[src/rtl/serial_frame_pkg.sv]
// Shared constants, FSM encoding and timeout sizing for the serial frame decoder.
package serial_frame_pkg;

  localparam logic [7:0] SOF = 8'hA5;

  typedef enum logic [2:0] {
    ST_IDLE,
    ST_LEN,
    ST_PAYLOAD,
    ST_CHECK,
    ST_EMIT
  } state_t;

  // Silence limit in clock cycles; 64-bit math because bytes*10*clock exceeds 32 bits.
  function automatic longint unsigned timeout_cycles(input longint unsigned bytes,
                                                     input longint unsigned clk_hz,
                                                     input longint unsigned baud);
    return (bytes * 64'd10 * clk_hz) / baud;
  endfunction

endpackage

[src/rtl/serial_frame_buffer.sv]
// Payload store: one write port, one read port with a registered address.
module serial_frame_buffer #(
  parameter int DEPTH = 16,
  parameter int AW    = 4
) (
  input  logic          clk,
  input  logic          wr_en,
  input  logic [AW-1:0] wr_addr,
  input  logic [7:0]    wr_data,
  input  logic [AW-1:0] rd_addr,
  output logic [7:0]    rd_data
);

  logic [7:0]    mem [DEPTH];
  logic [AW-1:0] rd_addr_p0;

  always_ff @(posedge clk) begin
    if (wr_en) mem[wr_addr] <= wr_data;
    rd_addr_p0 <= rd_addr;
  end

  assign rd_data = mem[rd_addr_p0];

endmodule

[src/rtl/serial_frame_decoder.sv]
// Decodes A5/LEN/payload/CHK frames from a byte stream and replays the payload.
// Optional inter-byte timeout is enabled with the SERIAL_FRAME_TIMEOUT_EN macro.
module serial_frame_decoder
  import serial_frame_pkg::*;
#(
  parameter int SYSTEM_CLOCK  = 100000000,
  parameter int BAUD_RATE     = 115200,
  parameter int MAX_PAYLOAD   = 16,
  parameter int TIMEOUT_BYTES = 4
) (
  input  logic       clk,
  input  logic       rst_n,
  input  logic [7:0] rx_data,
  input  logic       rx_dv,
  output logic [7:0] out_data,
  output logic       out_valid,
  input  logic       out_ready,
  output logic       out_last,
  output logic       frame_ok,
  output logic       err_crc,
  output logic       err_len,
  output logic       err_timeout,
  output logic       overrun
);

  localparam int IW = $clog2(MAX_PAYLOAD + 1);
  localparam int AW = (MAX_PAYLOAD > 1) ? $clog2(MAX_PAYLOAD) : 1;

  state_t        state, state_nxt;
  logic [IW-1:0] idx, idx_nxt, len, len_nxt;
  logic [7:0]    sum, sum_nxt;
  logic          frame_ok_nxt, err_crc_nxt, err_len_nxt, overrun_nxt;
  logic          wr_en;
  logic [7:0]    rd_data;
  logic          timeout_hit;
  logic          is_last;

  assign is_last = (idx == len - IW'(1));

  serial_frame_buffer #(
    .DEPTH (MAX_PAYLOAD),
    .AW    (AW)
  ) u_buffer (
    .clk     (clk),
    .wr_en   (wr_en),
    .wr_addr (idx[AW-1:0]),
    .wr_data (rx_data),
    .rd_addr (idx_nxt[AW-1:0]),
    .rd_data (rd_data)
  );

`ifdef SERIAL_FRAME_TIMEOUT_EN
  localparam longint unsigned TO_CYC = timeout_cycles(longint'(TIMEOUT_BYTES),
                                                      longint'(SYSTEM_CLOCK),
                                                      longint'(BAUD_RATE));
  localparam int CW = $clog2(TO_CYC + 1);

  logic [CW-1:0] to_cnt;
  logic          waiting;

  assign waiting     = (state == ST_LEN) || (state == ST_PAYLOAD) || (state == ST_CHECK);
  // A byte arriving on the limit cycle takes priority over the timeout.
  assign timeout_hit = waiting && !rx_dv && (to_cnt == CW'(TO_CYC - 1));

  always_ff @(posedge clk) begin
    if (!rst_n) begin
      to_cnt      <= '0;
      err_timeout <= 1'b0;
    end else begin
      err_timeout <= timeout_hit;
      if (!waiting || rx_dv || timeout_hit) to_cnt <= '0;
      else                                  to_cnt <= to_cnt + CW'(1);
    end
  end
`else
  assign timeout_hit = 1'b0;
  assign err_timeout = 1'b0;
`endif

  always_comb begin
    state_nxt    = state;
    idx_nxt      = idx;
    len_nxt      = len;
    sum_nxt      = sum;
    frame_ok_nxt = 1'b0;
    err_crc_nxt  = 1'b0;
    err_len_nxt  = 1'b0;
    overrun_nxt  = 1'b0;
    wr_en        = 1'b0;
    case (state)
      ST_IDLE: begin
        idx_nxt = '0;
        if (rx_dv && rx_data == SOF) state_nxt = ST_LEN;
      end
      ST_LEN: begin
        if (rx_dv) begin
          if (rx_data != 8'd0 && rx_data <= 8'(MAX_PAYLOAD)) begin
            len_nxt   = IW'(rx_data);
            sum_nxt   = rx_data;
            idx_nxt   = '0;
            state_nxt = ST_PAYLOAD;
          end else begin
            err_len_nxt = 1'b1;
            state_nxt   = ST_IDLE;
          end
        end
      end
      ST_PAYLOAD: begin
        if (rx_dv) begin
          wr_en   = 1'b1;
          sum_nxt = sum + rx_data;
          if (is_last) begin
            idx_nxt   = '0;
            state_nxt = ST_CHECK;
          end else begin
            idx_nxt = idx + IW'(1);
          end
        end
      end
      ST_CHECK: begin
        if (rx_dv) begin
          idx_nxt = '0;
          if (rx_data == sum) begin
            frame_ok_nxt = 1'b1;
            state_nxt    = ST_EMIT;
          end else begin
            err_crc_nxt = 1'b1;
            state_nxt   = ST_IDLE;
          end
        end
      end
      ST_EMIT: begin
        overrun_nxt = rx_dv;
        if (out_ready) begin
          if (is_last) begin
            idx_nxt   = '0;
            state_nxt = ST_IDLE;
          end else begin
            idx_nxt = idx + IW'(1);
          end
        end
      end
      default: state_nxt = ST_IDLE;
    endcase
    if (timeout_hit) begin
      idx_nxt   = '0;
      state_nxt = ST_IDLE;
    end
  end

  always_ff @(posedge clk) begin
    if (!rst_n) begin
      state    <= ST_IDLE;
      idx      <= '0;
      len      <= '0;
      sum      <= '0;
      frame_ok <= 1'b0;
      err_crc  <= 1'b0;
      err_len  <= 1'b0;
      overrun  <= 1'b0;
    end else begin
      state    <= state_nxt;
      idx      <= idx_nxt;
      len      <= len_nxt;
      sum      <= sum_nxt;
      frame_ok <= frame_ok_nxt;
      err_crc  <= err_crc_nxt;
      err_len  <= err_len_nxt;
      overrun  <= overrun_nxt;
    end
  end

  assign out_valid = (state == ST_EMIT);
  assign out_last  = out_valid && is_last;
  assign out_data  = out_valid ? rd_data : 8'h00;

endmodule

[config.mk]
export PLATFORM = asap7
export DESIGN_NAME = serial_frame_decoder
export DESIGN_NICKNAME = d
export VERILOG_FILES = /design/src/rtl/serial_frame_pkg.sv /design/src/rtl/serial_frame_buffer.sv /design/src/rtl/serial_frame_decoder.sv
export SDC_FILE = /design/constraint.sdc
export NUM_CORES = 1
export LEC_CHECK = 0
export ABC_AREA = 1
export BUFFER_PORTS_ARGS = -buffer_cell BUFx2_ASAP7_75t_R
export CORE_ASPECT_RATIO = 1.5
export CORE_MARGIN = 2
export CORE_UTILIZATION = 31
export CORNER = BC
export DETAILED_ROUTE_END_ITERATION = 12
export GPL_ROUTABILITY_DRIVEN = 0
export GPL_TIMING_DRIVEN = 0
export SLEW_MARGIN = 10
export SYNTH_ARGS = -nofsm -noshare
export SYNTH_HDL_FRONTEND = slang
export SYNTH_SLANG_ARGS = --single-unit
[constraint.sdc]
# times in ps, capacitances in fF
create_clock -name clk -period 290 [get_ports clk]
set_input_delay 14.5 -clock clk [delete_from_list [all_inputs] [get_ports clk]]
set_output_delay 14.5 -clock clk [all_outputs]
set_load 1 [all_outputs]
* Word-level counts from Yosys, hierarchy flattened
Memories as Yosys holds them, arrays and structs flattened. A register that Yosys moved wholly into a read port is not among the register bits.
Cells that the tools add are included.
** Cells by class
- Add/sub/neg operators :: 3
- Reduce and logical (&&, ||, !) cells :: 14
- Mux-type cells :: 29
- Order comparisons :: 1
- Equality and inequality tests :: 15
** Operators with widths (number)
- $mux 8 :: 4
- $mux 5 :: 6
- $pmux 5 s5 :: 1
- $mux 3 :: 8
- $pmux 8 s2 :: 1
- $pmux 3 s5 :: 1
- $ne 2x2->1 const B :: 6
- $reduce_and 3->1 :: 3
- $add 8x8->8 :: 1
- $eq 8x8->1 :: 1
- $eq 8x8->1 const B :: 1
- $le 8x5->1 const B :: 1
- $reduce_bool 8->1 :: 1
- $mux 1 :: 7
- $reduce_and 7->1 :: 1
- $eq 3x2->1 const B :: 2
- $reduce_and 6->1 :: 1
- $add 5x1->5 const B :: 1
- $eq 5x5->1 :: 1
- $reduce_bool 5->1 :: 1
- $sub 5x1->5 const B :: 1
- $ne 2x1->1 const B :: 2
- $reduce_and 4->1 :: 1
- $eq 3x1->1 const B :: 1
- other kinds (6) :: 8
** Storage, ports and cells
- Memories kept :: 1
- Flip-flop bits (word level) :: 25
- Logic and storage cells :: 72
- Bits in writable memories :: 128
- Bits of input ports :: 12
** Memory list
- u_buffer.mem :: depth 16, bits a word 8, read ports 1, clocked after Yosys merged registers in 1, wr ports 1, RTL line serial_frame_buffer.sv:14 : logic [7:0] mem [DEPTH];

* Logic depth before layout (Yosys ltp)
Gate-level depths: netlist of run 1.
- Depth in word-level cells :: 5
- Depth in mapped cells :: 10

* By module
A second synthesis of run 1 with hierarchy kept.
** Unflattened totals
- Cell total of the unflattened synthesis :: 1005
- Area total of the unflattened synthesis :: 129.223 um2
** By module, submodules not included
- serial_frame_buffer :: times used 1, cells each 709, sequential area each 38.491 um2, area each 95.689 um2
- serial_frame_decoder :: times used 1, cells each 296, sequential area each 7.290 um2, area each 33.534 um2

* Least setup slack after synthesis of run 1
No wires, ideal clock.
- Path kind :: reg2reg
- Start point :: register state[2]
- End point :: memory u_buffer.mem[10][4]
- Slack :: 72.3 ps
- Data required time :: 274.9 ps
- Data arrival time :: 202.7 ps
- Clock period less this slack :: 217.7 ps
- Stages on the path, launching flop included :: 8
- Cell sequence :: DFFHQNx1 AND2x4 NAND2x2 NOR2x2 AND3x4 NAND2x2 BUFx6f OA21x2
** Between the ends
- Word-level cells in the longest chain between the ends :: 4
** RTL lines
- from (decl) :: RTL line serial_frame_decoder.sv:29 : state_t state, state_nxt;
- from (signal assigned) :: RTL line serial_frame_decoder.sv:162 : state <= state_nxt;
- $eq 3x2->1 :: RTL line serial_frame_decoder.sv:90 : case (state)
- $mux 1 :: RTL line serial_frame_decoder.sv:90
- $mux 1 :: RTL line serial_frame_buffer.sv:18 : if (wr_en) mem[wr_addr] <= wr_data;
- $mux 1 (not written as such) :: RTL line serial_frame_buffer.sv:18
- to (decl) :: RTL line serial_frame_buffer.sv:14
Every way passes these cells.

==> impl_metrics.ini, run 1 <==
[timing]
setup_viol = 0
rsz0062_at_grt = no
fin_tns_setup_ps = 0
min_period_ps = 280
relSlewSlack = 0.748
finClkSkew_ps = 5.92
final_max_slew_viol_count = 0
fin_ws_ps = 9.67
final_hold_viol_count = 0
max_slew.worst_pin.slew_ps = 80.6
fin_crit_sh = 0.967
fmax_mhz = 3570

[place]
dp_slack_ps = 46.6
hpwl_um = 2070
portBuffers = 23
dpl.cell_count = 1154

[cells_and_area]
area_growth_pct = 13.4
finalNonFillerCells = 1203
n_fill_cell = 1794
fin_nets = 1027
mostFrequentLayoutCells = NAND2x1 (180), AO21x1 (163), DFFHQNx1 (156), OA21x2 (128), BUFx2 (88)
finish.utilization = 0.356
drive_gt1_frac = 0.321
diodes = 0
final_common_cell = NAND2x1

[logic_synthesis]
synth_area_um2 = 121
syn_area_per_cell_um2 = 0.127
synth_seq_cells = 157
synthCells = 953
synthTopCellsByArea = DFFHQNx1 (38%), NAND2x1 (13%), AO21x1 (12%)
yosysTopAreaCell = DFFHQNx1
yosys_warnings = 1
synth_cell_types = 31
synth_nets = 966
synth_top_area_frac = 0.378
seq_area_frac_synth = 0.378

[drt]
drt-initial-drc-count = 101
wire_per_inst_um = 2.32
routed_wl_um = 2800
drc_errors = 0
ant_nets = 0
vias = 8188
drt_pass1_iterations = 5
vias_per_cell = 6.81

[global_route]
grt_max_degree = 17
grt_pass1_vias = 7599
grt_pass1_wl_um = 4230
track_usage = 0.0600
globalRouteOverflowTotal = 0

[floorplan]
die_area_um2 = 569
start_util = 0.314
ioPinCount = 27
die_w_um = 20.1
die_h_um = 28.2
rows = 89
fp.coreArea_um2 = 387

[run_status]
status = finished clean

[cts]
cts_tree = built
cts_sinks = 157
cts.clk_slew.worst_paths_ps = 12
cts_htree_levels = 4
cts_made_buffers = 17
insertion_delay_ps = 62
clockRootBuffer = BUFx8
clk_path_buf_depth = 2

[critical_path]
critPathMaxFanout = 10
r2r-start = state[2]$_SDFFE_PN0P_
arrival_ps = 266
r2r_cells = 7
worstSetupPathType = register to output port
r2r_end = u_buffer.mem[8][1]$_DFFE_PP_
startpoint_type = register
end_kind = output port
r2r_slack_ps = 44
required_ps = 276

[power_and_ir_drop]
power_uw = 2070
p_leak_uw = 0.102
peakVddDrop_mv = 6.15
powerDensity_nw_per_um2 = 15100

[hold_path]
min_to = len[2]$_SDFFE_PN0P_
min_path_type = primary input to register
hp-start = rx_data[2]
min_path_cells = 5

[job]
drv_cap = 0
## layer usage
layer	track usage	share of wire	wire, um
M2	0.126	0.38	1070
M3	0.133	0.55	1530
M4	0.0159	0.054	152
M5	0.0136	0.015	42
M6	0	0	0
M7	0	0	0
## synth_stat cells
| master | instances |
|---|---|
| OAI21x1 | 30 |
| OR3x1 | 1 |
| BUFx6f | 14 |
| NAND2x1 | 180 |
| OA22x2 | 4 |
| BUFx2 | 43 |
| XNOR2x2 | 4 |
| BUFx3 | 4 |
| NOR2x2 | 2 |
| TIELOx1 | 1 |
| AOI21x1 | 43 |
| OA21x2 | 128 |
| AND2x2 | 20 |
| AND3x4 | 4 |
| INVx2 | 1 |
| NAND3x1 | 9 |
| AO22x1 | 1 |
| AND4x1 | 1 |
| FAx1 | 1 |
| NAND2x2 | 16 |
| AO21x1 | 163 |
| DFFHQNx1 | 157 |
| AND3x1 | 9 |
| XOR2x2 | 12 |
| INVx4 | 1 |
| INVx1 | 53 |
| OA211x2 | 1 |
| NOR3x1 | 3 |
| AND2x4 | 1 |
| NOR2x1 | 45 |
| OR2x2 | 1 |
## worst max-delay path, stage by stage (launching register included)
cell and delay, ps:
DFFHQNx1 38, INVx1 27, BUFx2 34, AO21x1 20
AO21x1 17, AO21x1 18, AO21x1 18, AOI21x1 12
BUFx2 18
## through the flow
| stage | area (um^2) | hold slack, ps |
|---|---|---|
| after detailed placement | 128 | 36.3 |
| after CTS | 138 | 1.72 |
| final | 138 | 2.97 |
| after global placement | 128 | 36.4 |
| after global routing | 138 | 2.88 |
| after floorplan | 121 | 24.2 |
## worst max-delay path by stage
stage / end / cells past startpoint / startpoint
after floorplan: u_buffer.mem[10][4]$_DFFE_PP_ / 7 / state[2]$_SDFFE_PN0P_
after global placement: u_buffer.mem[3][0]$_DFFE_PP_ / 7 / state[2]$_SDFFE_PN0P_
after detailed placement: u_buffer.mem[3][7]$_DFFE_PP_ / 7 / state[2]$_SDFFE_PN0P_
after CTS: out_data[1] / 8 / register
after global routing: out_data[2] / 8 / register
final: out_data[1] / 8 / register
## sequential cells by signal, indices dropped and copies added (netlist names), named ones only
register      count
err_len           1
idx               5
frame_ok          1
sum               8
err_crc           1
len               5
state             3
u_buffer.mem    128
overrun           1
## kinds of logic (layout without fill, tap and decap cells)
| group | count (synthesis) | after routing | synth area share |
|---|---|---|---|
| AOI/OAI and AO/OA | 370 | 370 | 0.302 |
| xor gates and xnor gates | 16 | 16 | 0.0212 |
| adders and majority gates | 1 | 1 | 0.00168 |
| buffers and inverters | 116 | 188 | 0.0659 |
| DFF | 157 | 157 | 0.378 |
| other | 1 | 1 | 0.000361 |
| and+or+nand+nor | 292 | 292 | 0.231 |
## area by class of cell
cell class	count	area (um^2)	area share
Multi-Input combinational cell	679	67.4	0.490
Sequential cell	157	45.8	0.333
Clock buffer	30	8.03	0.0584
Buffer	61	5.53	0.0402
Tap cell	178	5.19	0.0377
Timing Repair Buffer	42	3.06	0.0223
Inverter	55	2.46	0.0179
Tie cell	1	0.0437	0.000318
## timing repair
action	4_1_cts	5_1_grt
resized for setup	0	1
hold buffers	19	0
endpoints found under the hold margin	44	0
setup endpoints to repair	0	2
setup buffers	0	0
## where the power goes
| part | switching [uW] | internal, uW |
|---|---|---|
| Clock | 355 | 785 |
| Combinational | 67.6 | 38.8 |
| Sequential | 2.79 | 824 |
Power figures use the tool's default switching activity.
==> run 2, diff against run 1 <==
==> constraint.sdc (replaced) <==
# times in ps, capacitances in fF
create_clock -name clk -period 290 [get_ports clk]
set_input_delay 0 -clock clk [delete_from_list [all_inputs] [get_ports clk]]
set_output_delay 0 -clock clk [all_outputs]
set_load 1 [all_outputs]
==> run 2 against run 1 <==
  * Clock power is essentially flat
  * Sequential power is essentially flat
  * Clock skew fell by 0.69 ps
  * Sequential share of layout area fell by 0.25 points
  * Largest power group unchanged
  * Combinational power rose by 5%
  * Count of clock-buffer cells in the layout did not move
  * Highest routed layer unchanged
  * Critical path depth unchanged
  * Largest cell class unchanged
  * Final cell count grew 1.2%
  * Critical path type unchanged
  * Maximum frequency is 5.0% higher
  * Critical endpoint unchanged
==> impl_metrics.ini, run 2 (same netlist as run 1, synthesis figures left out) <==
[cells_and_area]
drive_gt1_frac = 0.329
diodes = 0
mostFrequentLayoutCells = NAND2x1 (180), AO21x1 (163), DFFHQNx1 (157), OA21x2 (128), BUFx2 (102)
final_area_um2 = 139
reg.largest.list = u_buffer.mem: 128 flops, sum: 8 flops
area_growth_pct = 14.3
largest-register = u_buffer.mem
largest_reg_flops = 128
final_common_cell = NAND2x1
fin_nets = 1041
n_fill_cell = 1793

[drt]
drt_pass1_iterations = 4
routed_wl_um = 2820
drc_errors = 0
drt-initial-drc-count = 100
vias = 8201
ant_nets = 0
wire_per_inst_um = 2.31
vias_per_cell = 6.74

[timing]
setup_viol = 0
relSlewSlack = 0.745
min_period_ps = 267
final_max_slew_viol_count = 0
final_hold_viol_count = 0
fin_crit_sh = 0.921
finClkSkew_ps = 5.23
fmax_mhz = 3750
rsz0062_at_grt = no
max_slew.worst_pin.slew_ps = 81.5
fin_tns_setup_ps = 0

[critical_path]
startpoint_type = register
critical_path.slowest_cell = DFFHQNx1
worstSetupPathType = register to output port
critPathMostFrequentCell = AO21x1
end_kind = output port
crit_family = compound AO/OA/AOI/OAI gates
critPathMaxFanout = 10
critPathMaxStageDelay_ps = 38
required_ps = 290
path_buf_inv = 3
worstPathCellList = INVx1 -> BUFx2 -> AO21x1 -> AO21x1 -> AO21x1 -> AO21x1 -> AOI21x1 -> BUFx2
arrival_ps = 267

[global_route]
grt_max_degree = 17
globalRouteOverflowTotal = 0
grt_pass1_wl_um = 4270
track_usage = 0.0604
grt_pass1_vias = 7656

[run_status]
status = finished clean

[floorplan]
fp.coreArea_um2 = 387
start_util = 0.314
ioPinCount = 27
die_w_um = 20.1
rows = 89
die_h_um = 28.2
die_area_um2 = 569

[place]
dpl-instance-area_um2 = 128
hpwl_um = 2070
portBuffers = 23

[cts]
cts_sinks = 157
clockRootBuffer = BUFx8
cts_made_buffers = 17
cts_tree = built
clk_path_buf_depth = 2
postCtsSetupRepairBufs = 0
cts_htree_levels = 4
cts_resized = 0
insertion_delay_ps = 62
cts.clk_slew.worst_paths_ps = 10

[job]
drv_cap = 0

[power_and_ir_drop]
peakVddDrop_mv = 6.15
p_leak_uw = 0.103
power_uw = 2080
powerDensity_nw_per_um2 = 15000

[hold_path]
min_path_type = primary input to register
[run 2: repair_timing]
item                                   in CTS  in global routing
endpoints found under the hold margin      77                  0
setup endpoints to repair                   0                  0
hold buffers                               33                  0
[run 2: worst paths after layout]
path | startpoint | endpoint | slack [ps] | cells after the start
max | register | out_data[1] | 23 | 8
min | out_ready | state[2]$_SDFFE_PN0P_ | 4 | 7
max reg2reg | state[2]$_SDFFE_PN0P_ | sum[4]$_SDFFE_PN0P_ | 30 | 11
min reg2reg | u_buffer.mem[9][2]$_DFFE_PP_ | u_buffer.mem[9][2]$_DFFE_PP_ | 44 | 2
[run 2: metal layers]
layer,part of all wire,vias up,wire [um],global-route usage
M1,-,3302,-,-
M2,0.38,4610,1070,0.126
M3,0.55,255,1550,0.135
M4,0.053,34,150,0.0159
M5,0.015,0,41,0.0136
M6,0,0,0,0
M7,0,-,0,0
[run 2: worst reg2reg max path, delay by kind of cell (launching register included)]
| kind | cells | stage delay (ps) |
|---|---|---|
| buffers and inverters | 4 | 80 |
| AOI/OAI and AO/OA | 1 | 10 |
| and+or+nand+nor | 6 | 109 |
| DFF | 1 | 53 |
[run 2: where the power goes]
part	total, uW	internal (uW)	switching (uW)
Sequential	827	824	2.80
Clock	1140	785	355
Combinational	111	41.7	68.8
[run 2: cell type report]
| type | count | area [um^2] | share of cell area |
|---|---|---|---|
| inverter | 55 | 2.46 | 0.0178 |
| clock buffer | 30 | 8.03 | 0.0580 |
| timing repair buffer | 56 | 4.08 | 0.0295 |
| tap | 178 | 5.19 | 0.0375 |
| tie | 1 | 0.0437 | 0.000316 |
| sequential | 157 | 45.8 | 0.330 |
| buffer | 61 | 5.53 | 0.0399 |
| multi-input combinational | 679 | 67.4 | 0.487 |
[run 2: stage by stage]
step           hold slack, ps  setup slack [ps]  instances  utilization
3_3_place_gp             21.9              45.8       1154        0.331
6_report                 4.10              23.0       1217        0.358
2_1_floorplan            9.70              72.3        953            -
4_1_cts                 0.909              21.5       1217        0.358
3_5_place_dp             21.8              46.6       1154        0.331
5_1_grt                  3.58              12.3       1217        0.358
==> run 3, diff against run 2 <==
--- a/config.mk
+++ b/config.mk
@@ -14,6 +14,7 @@
 export DETAILED_ROUTE_END_ITERATION = 12
 export GPL_ROUTABILITY_DRIVEN = 0
 export GPL_TIMING_DRIVEN = 0
+export PLACE_DENSITY = 0.54
 export SLEW_MARGIN = 10
 export SYNTH_ARGS = -nofsm -noshare
 export SYNTH_HDL_FRONTEND = slang
==> run 3 against run 2 <==
  * Setup slack gained 0.77 ps
  * Final cell count grew 0.16%
  * Wire length grew 3.2%
  * Clock power is essentially flat
  * Count of clock-buffer cells in the layout shrank 2
  * Via count grew 1.1%
  * Sequential share of layout area is essentially flat
  * Sequential cell count is the same
  * First-iteration DRC count grew 38%
  * Core utilization is essentially flat
  * Die area is the same
  * Largest power group unchanged
  * Highest routed layer unchanged
==> impl_metrics.ini, run 3 (same netlist as run 1, synthesis figures left out) <==
[cts]
cts.clk_slew.worst_paths_ps = 10
cts_sinks = 157
cts_htree_levels = 4
clk_path_buf_depth = 2
clockRootBuffer = BUFx8
cts_tree = built
postCtsSetupRepairBufs = 0
cts_made_buffers = 17
insertion_delay_ps = 61

[timing]
fin_crit_sh = 0.918
fin_tns_setup_ps = 0
max_slew.worst_pin.slew_ps = 82.0
finClkSkew_ps = 5.06
final_max_slew_viol_count = 0
fin_ws_ps = 23.8
final_hold_viol_count = 0
fmax_mhz = 3760
relSlewSlack = 0.744
rsz0062_at_grt = no
min_period_ps = 266
setup_viol = 0

[power_and_ir_drop]
peakVddDrop_mv = 6.78
powerDensity_nw_per_um2 = 15000
p_leak_uw = 0.103

[place]
dp_slack_ps = 45.2
hpwl_um = 2120
portBuffers = 23
dpl-instance-area_um2 = 128

[drt]
vias = 8290
wl_m2_um = 1090
wl_m4_um = 176
drt_pass1_iterations = 4
m3_length_um = 1590
routed_wl_um = 2910
drc_errors = 0
wire_per_inst_um = 2.38
drt-initial-drc-count = 138
routed.top_layer = M5
ant_nets = 0
vias_per_cell = 6.80

[hold_path]
min_path_type = primary input to register
min_to = state[2]$_SDFFE_PN0P_
min_path_cells = 7
hp-start = out_ready

[critical_path]
critical_path.slowest_cell = DFFHQNx1
critPathMaxStageDelay_ps = 39
r2r_cells = 11
startpoint_type = register
arrival_ps = 266
critPathMostFrequentCell = AO21x1
worstSetupPathType = register to output port
r2r_slack_ps = 27
required_ps = 290
critPathMaxFanout = 10
r2r-start = state[2]$_SDFFE_PN0P_
end_kind = output port
worstPathCellList = INVx1 -> BUFx2 -> AO21x1 -> AO21x1 -> NAND2x1 -> NAND2x1 -> AO21x1 -> AOI21x1 -> BUFx2
r2r_end = sum[4]$_SDFFE_PN0P_

[floorplan]
die_w_um = 20.1
rows = 89
fp.coreArea_um2 = 387
die_area_um2 = 569
die_h_um = 28.2
ioPinCount = 27
start_util = 0.314

[cells_and_area]
multi_input_area_um2 = 67.4
fin_nets = 1041
final_common_cell = NAND2x1
finish.utilization = 0.358
register_area_um2 = 45.8
mostFrequentLayoutCells = NAND2x1 (180), AO21x1 (163), DFFHQNx1 (157), OA21x2 (128), BUFx2 (102)
diodes = 0
n_fill_cell = 1859
reg.largest.list = u_buffer.mem: 128 flops, sum: 8 flops
drive_gt1_frac = 0.330
final_area_um2 = 139
largest-register = u_buffer.mem
largest_reg_flops = 128
area_growth_pct = 14.3

[global_route]
globalRouteOverflowTotal = 0
grt_pass1_wl_um = 4380
grt_pass1_vias = 7849
grt_max_degree = 17
track_usage = 0.0624

[job]
drv_cap = 0

[run_status]
status = finished clean
-- run 3: cell types whose count changed in the layout (fill, tap and decap cells not counted) --
cell	delta
INVx5	+1
INVx6	+1
BUFx12	-1
INVx3	+2
BUFx4f	-1
-- run 3: how the worst max path moves through the flow --
stage,end,slack [ps],cells after the start
after global routing,out_data[7],12,8
final,out_data[6],24,9
after global placement,u_buffer.mem[3][0]$_DFFE_PP_,44,7
after detailed placement,u_buffer.mem[3][7]$_DFFE_PP_,45,7
after CTS,out_data[6],21,8
after floorplan,u_buffer.mem[10][4]$_DFFE_PP_,72,7
-- run 3: stage by stage --
stage,total power (uW),hold WS (ps),cells
after detailed placement,953,22.1,1154
after floorplan,933,9.70,953
after global placement,953,22.1,1154
final,2080,3.31,1219
after global routing,2120,3.60,1219
after CTS,2090,0.921,1219
-- run 3: timing repair --
item,4_1_cts,5_1_grt
hold buffers,33,0
gates resized for setup,0,0
endpoints found under the hold margin,77,0
-- run 3: layout make-up --
type                            instances  area share
Tie cell                                1    0.000316
Sequential cell                       157       0.330
Inverter                               55      0.0178
Buffer                                 61      0.0399
Clock inverter                          4     0.00263
Clock buffer                           28      0.0554
Tap cell                              178      0.0375
Multi-Input combinational cell        679       0.487
Timing Repair Buffer                   56      0.0295
-- run 3: worst max-delay path: cells and delay by family (launching register included) --
kind	cells	cell delay [ps]
AO/OA/AOI/OAI	4	69
buffers and inverters	3	77
AND/OR/NAND/NOR	2	18
flip-flops	1	39
-- run 3: power by group --
part,switching [uW],internal [uW],total [uW]
logic,69.1,41.7,111
registers,2.85,823,826
clock network,379,764,1140
-- run 3: metal layers --
layer	track usage	vias up
M7	0	-
M6	0	0
M5	0.0154	0
M4	0.0161	31
M3	0.141	316
M2	0.127	4639
M1	-	3304
